<file path="src/rtl/instr_encoder.sv">
// instr_encoder: RV32I encoder/loader for bne, jal, jalr, addi, slli, lw, sw
//   in:  clk, rst_n (async active-low), start (restart load),
//        in_valid/op/rd/rs1/rs2/imm (request)
//   out: in_ready, mem_we/mem_addr/mem_wdata (imem write port),
//        count (words written), full (count == DEPTH), err (sticky reject)
module instr_encoder #(
  parameter int DATA_WIDTH = 32,
  parameter int ADDR_WIDTH = 8,
  parameter int BASE_ADDR  = 0
) (
  input  logic                  clk,
  input  logic                  rst_n,
  input  logic                  start,
  input  logic                  in_valid,
  output logic                  in_ready,
  input  logic [2:0]            op,
  input  logic [4:0]            rd,
  input  logic [4:0]            rs1,
  input  logic [4:0]            rs2,
  input  logic [31:0]           imm,
  output logic                  mem_we,
  output logic [ADDR_WIDTH-1:0] mem_addr,
  output logic [DATA_WIDTH-1:0] mem_wdata,
  output logic [ADDR_WIDTH:0]   count,
  output logic                  full,
  output logic                  err
);
  typedef enum logic [1:0] {IDLE, ENC, WR} state_t;
  localparam logic [ADDR_WIDTH:0]   DEPTH = {1'b1, {ADDR_WIDTH{1'b0}}};
  localparam logic [ADDR_WIDTH-1:0] BASE  = ADDR_WIDTH'(BASE_ADDR);
  state_t                  r_state, w_next;
  logic [2:0]              r_op;
  logic [4:0]              r_rd, r_rs1, r_rs2;
  logic [31:0]             r_imm;
  logic                    r_we, r_full, r_err;
  logic [ADDR_WIDTH-1:0]   r_addr;
  logic [DATA_WIDTH-1:0]   r_wdata;
  logic [ADDR_WIDTH:0]     r_count;
  logic [ADDR_WIDTH:0]     w_count_nxt;
  logic signed [31:0]      w_simm;
  logic                    w_acc, w_i12, w_b13, w_j21, w_sh, w_legal;
  logic [31:0]             w_word;
  assign in_ready    = (r_state == IDLE) && !r_full && !start;
  assign w_acc       = in_valid && in_ready;
  assign w_count_nxt = r_count + 1'b1;
  assign w_simm      = r_imm;
  // Branch/jump offsets are byte offsets that must stay halfword aligned.
  assign w_i12 = (w_simm >= -32'sd2048) && (w_simm <= 32'sd2047);
  assign w_b13 = !r_imm[0] && (w_simm >= -32'sd4096) && (w_simm <= 32'sd4094);
  assign w_j21 = !r_imm[0] && (w_simm >= -32'sd1048576) && (w_simm <= 32'sd1048574);
  // Unsigned compare also rejects negative shift amounts.
  assign w_sh  = r_imm <= 32'd31;
  always_comb begin
    w_legal = 1'b0;
    w_word  = '0;
    case (r_op)
      3'd0: begin
        w_legal = w_b13;
        w_word  = {r_imm[12], r_imm[10:5], r_rs2, r_rs1, 3'b001, r_imm[4:1], r_imm[11], 7'b1100011};
      end
      3'd1: begin
        w_legal = w_j21;
        w_word  = {r_imm[20], r_imm[10:1], r_imm[11], r_imm[19:12], r_rd, 7'b1101111};
      end
      3'd2: begin
        w_legal = w_i12;
        w_word  = {r_imm[11:0], r_rs1, 3'b000, r_rd, 7'b1100111};
      end
      3'd3: begin
        w_legal = w_i12;
        w_word  = {r_imm[11:0], r_rs1, 3'b000, r_rd, 7'b0010011};
      end
      3'd4: begin
        w_legal = w_sh;
        w_word  = {7'b0, r_imm[4:0], r_rs1, 3'b001, r_rd, 7'b0010011};
      end
      3'd5: begin
        w_legal = w_i12;
        w_word  = {r_imm[11:0], r_rs1, 3'b010, r_rd, 7'b0000011};
      end
      3'd6: begin
        w_legal = w_i12;
        w_word  = {r_imm[11:5], r_rs2, r_rs1, 3'b010, r_imm[4:0], 7'b0100011};
      end
      default: begin
        w_legal = 1'b0;
        w_word  = '0;
      end
    endcase
  end
  always_comb begin
    w_next = start ? IDLE :
             (r_state == IDLE) ? (w_acc ? ENC : IDLE) :
             (r_state == ENC && w_legal) ? WR : IDLE;
  end
  always_ff @(posedge clk or negedge rst_n) begin
    if (!rst_n) r_state <= IDLE;
    else        r_state <= w_next;
  end
  always_ff @(posedge clk or negedge rst_n) begin
    if (!rst_n) begin
      r_op    <= '0;
      r_rd    <= '0;
      r_rs1   <= '0;
      r_rs2   <= '0;
      r_imm   <= '0;
      r_we    <= 1'b0;
      r_addr  <= BASE;
      r_wdata <= '0;
      r_count <= '0;
      r_full  <= 1'b0;
      r_err   <= 1'b0;
    end else if (start) begin
      r_we    <= 1'b0;
      r_addr  <= BASE;
      r_count <= '0;
      r_full  <= 1'b0;
      r_err   <= 1'b0;
    end else begin
      if (w_acc) begin
        r_op  <= op;
        r_rd  <= rd;
        r_rs1 <= rs1;
        r_rs2 <= rs2;
        r_imm <= imm;
      end
      if (r_state == ENC) begin
        if (w_legal) begin
          r_wdata <= DATA_WIDTH'(w_word);
          r_we    <= 1'b1;
        end else begin
          r_err   <= 1'b1;
        end
      end
      if (r_state == WR) begin
        r_we    <= 1'b0;
        r_addr  <= r_addr + 1'b1;
        r_count <= w_count_nxt;
        r_full  <= w_count_nxt == DEPTH;
      end
    end
  end
  assign mem_we    = r_we;
  assign mem_addr  = r_addr;
  assign mem_wdata = r_wdata;
  assign count     = r_count;
  assign full      = r_full;
  assign err       = r_err;
endmodule
</file>
<file path="config.mk">
export PLATFORM = ihp-sg13g2
export DESIGN_NAME = instr_encoder
export DESIGN_NICKNAME = d
export VERILOG_FILES = /design/src/rtl/instr_encoder.sv
export SDC_FILE = /design/constraint.sdc
export NUM_CORES = 1
export LEC_CHECK = 0
export BUFFER_PORTS_ARGS = -buffer_cell sg13g2_buf_2
export CAP_MARGIN = 20
export CORE_MARGIN = 22
export CORE_UTILIZATION = 45
export DETAILED_ROUTE_END_ITERATION = 10
export GPL_ROUTABILITY_DRIVEN = 0
export PLACE_DENSITY = 0.77
export REMOVE_ABC_BUFFERS = 1
export SLEW_MARGIN = 20
export SYNTH_ARGS = -nofsm -noshare
export SYNTH_HDL_FRONTEND = slang
export SYNTH_SLANG_ARGS = --single-unit
</file>
<file path="constraint.sdc">
create_clock -name clk -period 1.8 [get_ports clk]
set_clock_uncertainty 0.1 [all_clocks]
set_input_delay 0.18 -clock clk [delete_from_list [all_inputs] [get_ports clk]]
set_output_delay 0.18 -clock clk [all_outputs]
set_load 0.02 [all_outputs]
</file>
* After elaboration in Yosys (flattened, before gate mapping) *
Cells that the tools add are included.

storage, ports and cells
  memories kept = 0
  ROM bits = 0
  RAM bits = 0
  word-level logic and storage cells = 74
  bits of input ports = 54
  bits in registers = 104
  output and inout bits = 53
  latch bits = 0

operators by class
  shift operators = 0
  bitwise gates (word level) = 1
  equal/unequal tests = 10
  multiply operators = 0
  multiplexer cells = 19
  reduce and logical (&&, ||, !) cells = 23
  divide/modulo/power cells = 0
  magnitude comparators = 7
  $add $sub $neg = 2

operators with widths
  kind                                                    count
  one-hot mux 32 bit (7 select lines)                     1
  >= comparator 32 x 12 -> 1 bit (second input constant)  1
  >= comparator 32 x 13 -> 1 bit (second input constant)  1
  >= comparator 32 x 21 -> 1 bit (second input constant)  1
  <= comparator 32 x 12 -> 1 bit (second input constant)  1
  <= comparator 32 x 13 -> 1 bit (second input constant)  1
  <= comparator 32 x 21 -> 1 bit (second input constant)  1
  <= comparator 32 x 5 -> 1 bit (second input constant)   1
  2-to-1 mux 9 bit                                        2
  2-to-1 mux 8 bit                                        2
  2-to-1 mux 1 bit                                        10
  adder 9 x 1 -> 9 bit (second input constant)            1
  equality test 3 bit (second input constant)             3
  equality test 9 bit (second input constant)             1
  logical AND 1 bit                                       9
  adder 8 x 1 -> 8 bit (second input constant)            1
  equality test 3 x 2 -> 1 bit (second input constant)    2
  2-to-1 mux 2 bit                                        3
  AND reduction 2 bit                                     3
  nonzero test 3 bit                                      2
  one-hot mux 1 bit (4 select lines)                      1
  nonzero test 2 bit                                      2
  OR reduction 4 bit                                      1
  equality test 3 x 1 -> 1 bit (second input constant)    1
  8 further kinds                                         10

* Longest topological paths before layout *
Gate-level depths: netlist of the first run.

  depth in word-level cells = 8
  gate-level depth with buffers = 10
  mapped depth without buffers = 6

* Least setup slack after synthesis of the first run *
No wires, ideal clock.

  path type = reg2reg
  start = reg r_imm[12]
  end = reg r_wdata[10] (netlist: mem_wdata[10])
  required time = 1.578 ns
  period minus slack after synthesis = 1.364 ns
  setup slack = 0.436 ns
  buffers on the path = 2
  setup time = 0.122 ns
  cell stages (with the launch flop) = 9
  data arrival time = 1.142 ns
  cells stage by stage = dfrbpq_1 > nand4_1 > nor2_1 > o21ai_1 > a21o_1 > a22oi_1 > buf_4 > buf_16 > mux2_1

on the way
  word-level cells in the longest chain between the ends = 5
  elaborated cells on any way between the ends = 14
  classes of those cells = order compare (7); mux (1); reduce/logical (6)

ends and longest elaborated chain
  what                                                                              line    RTL
  start, declared                                                                   34      logic [31:0] r_imm;
  start signal, assigned                                                            125     r_imm <= imm;
  >= comparator 32 x 13 -> 1 bit or >= comparator 32 x 21 -> 1 bit (tied branches)  49, 50
  logical AND 1 bit, on equally long branches (2 in a row)                          49, 50
  one-hot mux 1 bit (4 select lines) (*)                                            56      case (r_op)
  AND reduction 3 bit (no line) (*)                                                 --
  end signal, assigned                                                              129     r_wdata <= DATA_WIDTH'(w_word);
  end, declared                                                                     37      logic [DATA_WIDTH-1:0] r_wdata;

Every way passes the cells marked *; elsewhere a longest branch is shown, timed or not.
A chain may end at the register's enable or synchronous reset.

* Final worst setup path of the first run *
  start = reg r_imm[16]
  end = reg r_wdata[16] (netlist: mem_wdata[16])

on the way
  word-level cells in the longest chain between the ends = 5
  elaborated cells on any way between the ends = 15
  classes of those cells = order compare (7); mux (2); reduce/logical (6)

ends and longest elaborated chain
  what                                                                              line
  >= comparator 32 x 13 -> 1 bit or >= comparator 32 x 21 -> 1 bit (tied branches)  49, 50
  logical AND 1 bit, on equally long branches (2 in a row)                          49, 50
  one-hot mux 1 bit (4 select lines)                                                56
  AND reduction 3 bit (no line)                                                     --

Several ways; a longest one is shown, not always the timed one.

==> results of run 1 <==
[per-layer routing]
metal   wire length [microns]  vias up
Metal1                      -     1941
Metal5                      4        -
Metal4                    283        2
Metal2                  10200     1660
Metal3                   7590       75
[final timing paths]
path | slack [ps] | from | end | cells after the start
worst max-delay path | 60 | r_imm[16] | mem_wdata[16] | 9
max in group asynchronous | 1070 | rst_n | r_imm[27] | 3
worst max register to register | 60 | r_imm[16] | mem_wdata[16] | 9
worst min register to register | 190 | mem_wdata[1] | mem_wdata[1] | 1
min in group asynchronous | 150 | rst_n | mem_wdata[20] | 2
worst min-delay path | 110 | in_valid | r_state[0] | 3
[where the power goes]
group | switching (mW) | internal (mW)
Clock | 0.659 | 1.34
Combinational | 0.613 | 0.660
Sequential | 0.255 | 3.74
Total | 1.53 | 5.75
[worst reg2reg max path, delay by kind of cell, from the launching register on]
kind	cells	stage delay [ps]
mux	1	190
buf+inv	3	470
simple gates	2	280
flops	1	220
compound gates	3	370
[cell families after synthesis]
kind of cell           share of synthesized area (%)
AND/OR/NAND/NOR                                 11.5
flip-flops                                      56.4
multiplexers                                    18.7
AO/OA/AOI/OAI                                   5.73
buffers and inverters                           4.79
XOR/XNOR                                        2.92
[cell type report]
type | instances | area, sq um | area share (%)
clock buffers | 17 | 749 | 6.45
clock inverters | 9 | 49.0 | 0.422
flip-flops and latches | 103 | 5050 | 43.5
repair buffers | 211 | 2250 | 19.3
inverters | 6 | 34.5 | 0.297
multi-input cells | 273 | 3490 | 30.0
[registers in the layout, summed over array words and instances, names as in the netlist]
register and flops:
mem_wdata 31, r_op 3, mem_we 1, r_imm 32
mem_addr 8, r_rs1 5, err 1, full 1
count 9, r_rd 5, r_state 2, r_rs2 5
[synth_stat cells, drive strengths merged]
| cell type | instances | area share, % |
|---|---|---|
| o21ai | 23 | 2.3 |
| or2 | 3 | 0.30 |
| nor2 | 26 | 2.1 |
| buf | 29 | 4.4 |
| nand4 | 10 | 1.2 |
| a221oi | 2 | 0.32 |
| dfrbpq | 103 | 56 |
| xor2 | 9 | 1.5 |
| inv | 6 | 0.39 |
| mux2 | 92 | 19 |
| and2 | 13 | 1.3 |
| or4 | 1 | 0.16 |
| a21oi | 9 | 0.97 |
| and3 | 1 | 0.14 |
| and4 | 2 | 0.32 |
| a22oi | 15 | 1.8 |
| xnor2 | 9 | 1.5 |
| a21o | 2 | 0.28 |
| nand2 | 27 | 2.2 |
| nand3 | 7 | 0.71 |
| nand2b | 3 | 0.30 |
| nor4 | 8 | 1.6 |
| nor2b | 5 | 0.55 |
| nor3 | 6 | 0.61 |
[timing repair]
action,in CTS,in global routing
setup endpoints to repair,0,5
hold buffers,51,0
gates resized for setup,0,2
setup buffers,0,2
endpoints found under the hold margin,51,0
==> results.toml, run 1 <==
[outcome]
status = "complete, but fails checks"
violations = "fanout limit"

[timing]
layout_min_cycle_time_ps = 1740
hold_viol_final = 0
finalSetupViolCount = 0
tns_ps = 0
fin_crit_sh_pct = 96.9
final.setup.worst_slack_ps = 56.5
whs_ps = 106
max_freq_mhz = 574
worst_pin_slew_ps = 295
slew_headroom_pct = 88.2
drv_fanout = 1
report.final.slew_viol_count = 0

[global_route]
grt_pass1_wl_microns = 28200
gr-usage-metal3_pct = 10.9
use_metal2_pct = 19.4
grt.total_usage_pct = 7.32
grt_max_degree = 17
antenna_found_initial = 0
top_usage_layer = "Metal2"
grt_remaining_overflow = 0
use_metal4_pct = 0
grt_pass1_vias = 4015

[worst_setup_path]
worstSetupPathType = "reg2reg"
slowest_delay_ps = 220
slowest_stage = "dfrbpq_1"
crit_chain = "nand4_1 > buf_1 > nor2_2 > o21ai_1 > a21o_1 > a22oi_1 > buf_4 > buf_1 > mux2_1"
crit_arrival_ps = 1820
cp_top_family = "buffers and inverters"
cp-end-kind = "register"
required_ps = 1870
start_kind = "register"
critPathBufInv = 3
path_max_fanout = 8
crit_path_frequent_cell = "buf_1"

[finish]
final_util_pct = 59.0
syn2layout_area_growth_pct = 29.7
layout-drive-gt1-share_pct = 23.1
final_area_sq_um = 11600
final_cells = 619
antennaDiodeCount = 0
final_common_cell = "buf_2"
num-fill-cells = 971
final_nets = 666
final_cell_mix = "110 x buf_2, 103 x dfrbpq_1, 92 x mux2_1"

[power]
p_per_area_nw_per_um2 = 627
p_leak_nw = 604
vdd.ir_drop.worst_uv = 6920
power_mw = 7.27

[floorplan]
ioPinCount = 107
start_util_pct = 45.5
nWellTaps = 0
die_area_sq_um = 34200
die_x_microns = 185
die_y_microns = 185
core-area_sq_um = 19700
rows = 37

[yosys]
synthCells = 411
yosys.cell_types.count = 32
netlist_area_sq_um = 8950
post_synth.cell_area_avg_sq_um = 21.8
ys_seq_area_share_pct = 56.4
ys_warn_count = 1
synth_seq_cells = 103

[routing]
drt_iter0_markers = 196
viasPerCell = 5.94
drt-total-wl_microns = 18100
drtAntennaViolNets = 0
drc = 0
dr.pass1.iters = 4
post_drt_wl_per_cell_microns = 29.2
vias = 3678

[run]
cap_violations = 0

[place]
dp.final_hpwl_microns = 13700
place_area_sq_um = 9950
dp_cells = 540
place.port_buffers = 106
pre_cts_ws_ps = 106

[clocking]
numCtsBuffers = 17
tritoncts = "built"
htreeDepth = 4
cts_buffer_depth = 2
insertion_delay_ps = 290
clock-root-buffer = "buf_8"
clkSlewWorstSetupHoldPaths_ps = 30
clock_sinks = 103

[hold_path]
hold_class = "in2reg"
No activity file was read; power rests on OpenSTA's default activity.
==> run 2: changes to the inputs <==
--- a/config.mk
+++ b/config.mk
@@ -9,2 +9,4 @@
 export CAP_MARGIN = 20
+export CELL_PAD_IN_SITES_DETAIL_PLACEMENT = 1
+export CELL_PAD_IN_SITES_GLOBAL_PLACEMENT = 1
 export CORE_MARGIN = 22
@@ -13,3 +15,3 @@
 export GPL_ROUTABILITY_DRIVEN = 0
-export PLACE_DENSITY = 0.77
+export PLACE_DENSITY = 0.89
 export REMOVE_ABC_BUFFERS = 1
==> constraint.sdc (replaced) <==
create_clock -name clk -period 1.8 [get_ports clk]
set_clock_uncertainty 0.1 [all_clocks]
set_input_delay 0.27 -clock clk [delete_from_list [all_inputs] [get_ports clk]]
set_output_delay 0.27 -clock clk [all_outputs]
set_load 0.02 [all_outputs]
==> run 2 against run 1 <==
  * The run still ends with fanout limit unresolved
  * Largest power group unchanged
  * Clock power is essentially flat
  * Setup slack improved by 22 ps
  * Final cell count down 7.4%
  * Clock-buffer cell count is the same
  * Sequential share of layout area increased by 3.3 points
  * Final area decreased by 7.1%
  * Non-clock buffer count decreased by 46
  * Global-route usage is 0.37 points higher
  * Fmax increased by 1.3%
  * Register-to-register slack better by 20 ps
==> results.toml, run 2 (same netlist as run 1, synthesis figures left out) <==
[worst_setup_path]
worstSetupPathType = "reg2reg"
startpoint = "r_imm[12]"
required_ps = 1870
cp-end-kind = "register"
start_kind = "register"
path_max_fanout = 5
crit_arrival_ps = 1790
r2r-start = "r_imm[12]"

[routing]
drt-metal2-wl_microns = 11200
drc = 0
drt_iter0_markers = 189
wl_metal4_microns = 395
drt-total-wl_microns = 19300
vias = 3570
viasPerCell = 6.23
post_drt_wl_per_cell_microns = 33.7
top_layer_used = "Metal4"
wl_metal3_microns = 7710
dr.pass1.iters = 4
drtAntennaViolNets = 0

[finish]
largest_register_ffs = 32
final_cell_mix = "114 x buf_2, 103 x dfrbpq_1, 92 x mux2_1"
largest_register = "r_imm"
final_cells = 573
final_util_pct = 54.8
syn2layout_area_growth_pct = 20.5
final_nets = 620
layout-drive-gt1-share_pct = 25.0
antennaDiodeCount = 0
num-fill-cells = 1210
final_common_cell = "buf_2"

[timing]
slew_headroom_pct = 87.3
drv_fanout = 1
layout_min_cycle_time_ps = 1720
hold_viol_final = 0
finalSetupViolCount = 0
worst_pin_slew_ps = 320
rsz0062_at_grt = "no"
fin_crit_sh_pct = 95.7
whs_ps = 63.6
report.final.slew_viol_count = 0
max_freq_mhz = 581

[floorplan]
nWellTaps = 0
die_y_microns = 185
ioPinCount = 107
rows = 37
die_x_microns = 185
die_area_sq_um = 34200
core-area_sq_um = 19700
start_util_pct = 45.5

[global_route]
antenna_found_initial = 0
grt_remaining_overflow = 0
grt_pass1_vias = 3914
grt_pass1_wl_microns = 29200
grt_max_degree = 17
grt.total_usage_pct = 7.69

[run]
cap_violations = 0

[clocking]
clock_sinks = 103
cts_buffer_depth = 2
clkSlewWorstSetupHoldPaths_ps = 30
clock-root-buffer = "buf_8"
numCtsBuffers = 17
insertion_delay_ps = 300
htreeDepth = 4
tritoncts = "built"

[power]
p_per_area_nw_per_um2 = 673
vdd.ir_drop.worst_uv = 5940
p_leak_nw = 580
power_mw = 7.25

[outcome]
status = "complete, but fails checks"
violations = "fanout limit"

[place]
place.port_buffers = 106
dp_cells = 547
dp.final_hpwl_microns = 15300

[hold_path]
hold_class = "in2reg"
hold_path_startpoint = "rs2[1]"
==> run 2: worst max-delay path: stages (launching register included) <==
cell      delay [ps]
dfrbpq_1         230
nand4_1          170
nor2_1           160
o21ai_1          100
a21o_1           150
a22oi_1          130
buf_1            160
buf_1            190
mux2_1           200
==> run 2: path summary, 6_finish.rpt <==
path | to | slack [ps] | depth (start not counted)
worst min register to register | mem_we | 210 | 2
max in group asynchronous | mem_wdata[21] | 940 | 3
min in group asynchronous | r_rs1[3] | 100 | 1
worst max-delay path | mem_wdata[16] | 80 | 8
worst min-delay path | r_rs2[1] | 60 | 2
worst max register to register | mem_wdata[16] | 80 | 8
==> run 2: cell type report <==
class	instances	area [sq um]	share of cell area [%]
clock inverters	9	49.0	0.454
multi-input cells	273	3470	32.2
repair buffers	165	1430	13.3
flip-flops and latches	103	5050	46.8
inverters	6	34.5	0.320
clock buffers	17	749	6.95
==> run 2: timing repair <==
item,CTS,global route
gates resized for setup,0,2
endpoints found under the setup margin,0,7
setup buffers,0,0
hold buffers,0,0
endpoints found under the hold margin,0,0
==> run 2: layer usage <==
| layer | track usage (%) | vias to the layer above |
|---|---|---|
| Metal5 | 0 | - |
| Metal4 | 0.0932 | 0 |
| Metal3 | 10.9 | 53 |
| Metal2 | 21.0 | 1660 |
| Metal1 | - | 1857 |
==> run 2: per-stage QoR <==
stage | TNS (ps) | setup WS, ps | instance area, sq um
after global routing | 0 | 0.917 | 10800
final | 0 | 78.3 | 10800
after floorplan | -53530 | -661 | 8550
after global placement | 0 | 208 | 9980
after detailed placement | 0 | 113 | 9980
after CTS | 0 | 100 | 10800
==> run 2: report_power, final <==
| group | internal [mW] | switching, mW | total [mW] |
|---|---|---|---|
| combinational | 0.603 | 0.636 | 1.24 |
| sequential | 3.74 | 0.263 | 4.01 |
| clock | 1.34 | 0.664 | 2.01 |
==> run 3: changes to the inputs <==
Settings changed: PLACE_DENSITY 0.89 to not set, PLACE_DENSITY_LB_ADDON set to 0.05, RECOVER_POWER set to 100, SKIP_LAST_GASP set to 1.
==> run 3 against run 2 <==
  * The run still ends with fanout limit unresolved
  * First-iteration DRC count is 30% lower
  * Fmax grew 8.9%
  * Clock power about the same
  * Power down 1.6%
  * Sequential power about the same
  * Sequential cell count did not move
  * Clock-buffer cell count is the same
  * Die area is the same
  * Final cell count is 0.35% lower
  * Register-to-register slack improved by 140 ps
  * Non-clock buffer count is 2 lower
  * Critical path depth stayed put
  * Critical endpoint is now mem_wdata[12]
==> results.toml, run 3 (same netlist as run 1, synthesis figures left out) <==
[power]
seqPwrFrac_pct = 55.7
p_per_area_nw_per_um2 = 671
power_mw = 7.14
pwr-share-clk_pct = 28.3
vdd.ir_drop.worst_uv = 6140
combinationalPowerShare_pct = 16.0
p_leak_nw = 584
p_sw_share_pct = 21.1
power.internal_mw = 5.63
switchingPower_mw = 1.51

[worst_setup_path]
start_kind = "register"
required_ps = 1880
slowest_delay_ps = 230
cp-end-kind = "register"
crit_chain = "nand4_1 > nor2_2 > o21ai_1 > a21o_1 > a22oi_1 > buf_4 > buf_2 > mux2_1"
crit_arrival_ps = 1660
slowest_stage = "dfrbpq_1"
worstSetupPathType = "reg2reg"
path_max_fanout = 8

[routing]
drt_iter0_markers = 133
post_drt_wl_per_cell_microns = 31.7
drtAntennaViolNets = 0
dr.pass1.iters = 4
viasPerCell = 6.10
top_layer_used = "Metal5"
drt-metal2-wl_microns = 9860
wl_metal3_microns = 8000
wl_metal4_microns = 242
drt-total-wl_microns = 18100
drc = 0
vias = 3482

[timing]
fin_crit_sh_pct = 87.8
rsz0062_at_grt = "no"
report.final.slew_viol_count = 0
layout_min_cycle_time_ps = 1580
drv_fanout = 1
max_freq_mhz = 633
final.setup.worst_slack_ps = 219
finalSetupViolCount = 0
slew_headroom_pct = 86.3
hold_viol_final = 0
tns_ps = 0
worst_pin_slew_ps = 345

[finish]
largest_register_ffs = 32
syn2layout_area_growth_pct = 19.0
layout-drive-gt1-share_pct = 14.4
final_util_pct = 54.1
largest_register = "r_imm"
final_common_cell = "buf_1"
final_nets = 618
final_cell_mix = "106 x buf_1, 103 x dfrbpq_1, 92 x mux2_1"
antennaDiodeCount = 0

[clocking]
cts_hold_repair.buffers = 0
insertion_delay_ps = 300
clock_sinks = 103
clkSlewWorstSetupHoldPaths_ps = 30
ctsResizeCount = 0
htreeDepth = 4
tritoncts = "built"
cts_buffer_depth = 2
cts_setup_buffers = 0
clock-root-buffer = "buf_8"
numCtsBuffers = 17

[global_route]
grt_remaining_overflow = 0
grt_max_degree = 17
grt_pass1_vias = 3894
grt_pass1_wl_microns = 28000
antenna_found_initial = 0
grt.total_usage_pct = 7.33

[place]
pre_cts_ws_ps = 112
place.port_buffers = 106
dp.final_hpwl_microns = 14500

[outcome]
violations = "fanout limit"
status = "complete, but fails checks"

[floorplan]
ioPinCount = 107
nWellTaps = 0
die_y_microns = 185
start_util_pct = 45.5
rows = 37
die_area_sq_um = 34200
die_x_microns = 185
core-area_sq_um = 19700

[hold_path]
hold_class = "in2reg"

[run]
cap_violations = 0
## run 3: cell count changes in the layout (fill, tap and decap cells not counted), sizes merged
cell | previous run | this run
buf | 182 | 180
## run 3: final cells by class
cell class	instances	area, sq um
fillers	1231	9020
flip-flops and latches	103	5050
multi-input cells	273	3470
repair buffers	163	1290
clock buffers	17	749
clock inverters	9	49.0
inverters	6	34.5
## run 3: worst paths after layout
kind / start / to / slack (ps) / cells after the start
max in group asynchronous: rst_n / r_rd[0] / 860 / 3
min reg2reg: mem_wdata[1] / mem_wdata[1] / 190 / 1
max reg2reg: r_imm[12] / mem_wdata[12] / 220 / 8
max: r_imm[12] / mem_wdata[12] / 220 / 8
min: rs2[0] / r_rs2[0] / 70 / 2
min in group asynchronous: rst_n / r_imm[25] / 310 / 2
## run 3: worst max-delay path, delay by kind of cell (launching register included)
kind                   cells  cell delay, ps
AOI/OAI and AO/OA          3             330
buffers and inverters      2             310
and+or+nand+nor            2             310
DFF                        1             230
muxes                      1             170
## run 3: power by group through the flow
stage / registers [mW] / logic [mW] / clock network, mW
after floorplan: 4.12 / 0.577 / 0
after global placement: 4.01 / 1.20 / 0
after detailed placement: 4.02 / 1.22 / 0
after CTS: 3.99 / 1.23 / 2.05
after global routing: 4.03 / 1.26 / 2.13
final: 3.98 / 1.14 / 2.02
## run 3: per-stage QoR
step | area, sq um | hold WS, ps | cells
after detailed placement | 9950 | 192 | 545
after global routing | 10600 | 39.1 | 571
after floorplan | 8550 | 190 | 382
after global placement | 9950 | 200 | 545
final | 10600 | 65.4 | 571
after CTS | 10700 | 42.1 | 571
## run 3: metal layers
layer	vias up	global-route usage, %
Metal4	2	0
Metal1	1847	-
Metal3	43	11.4
Metal2	1590	18.8
Metal5	-	0
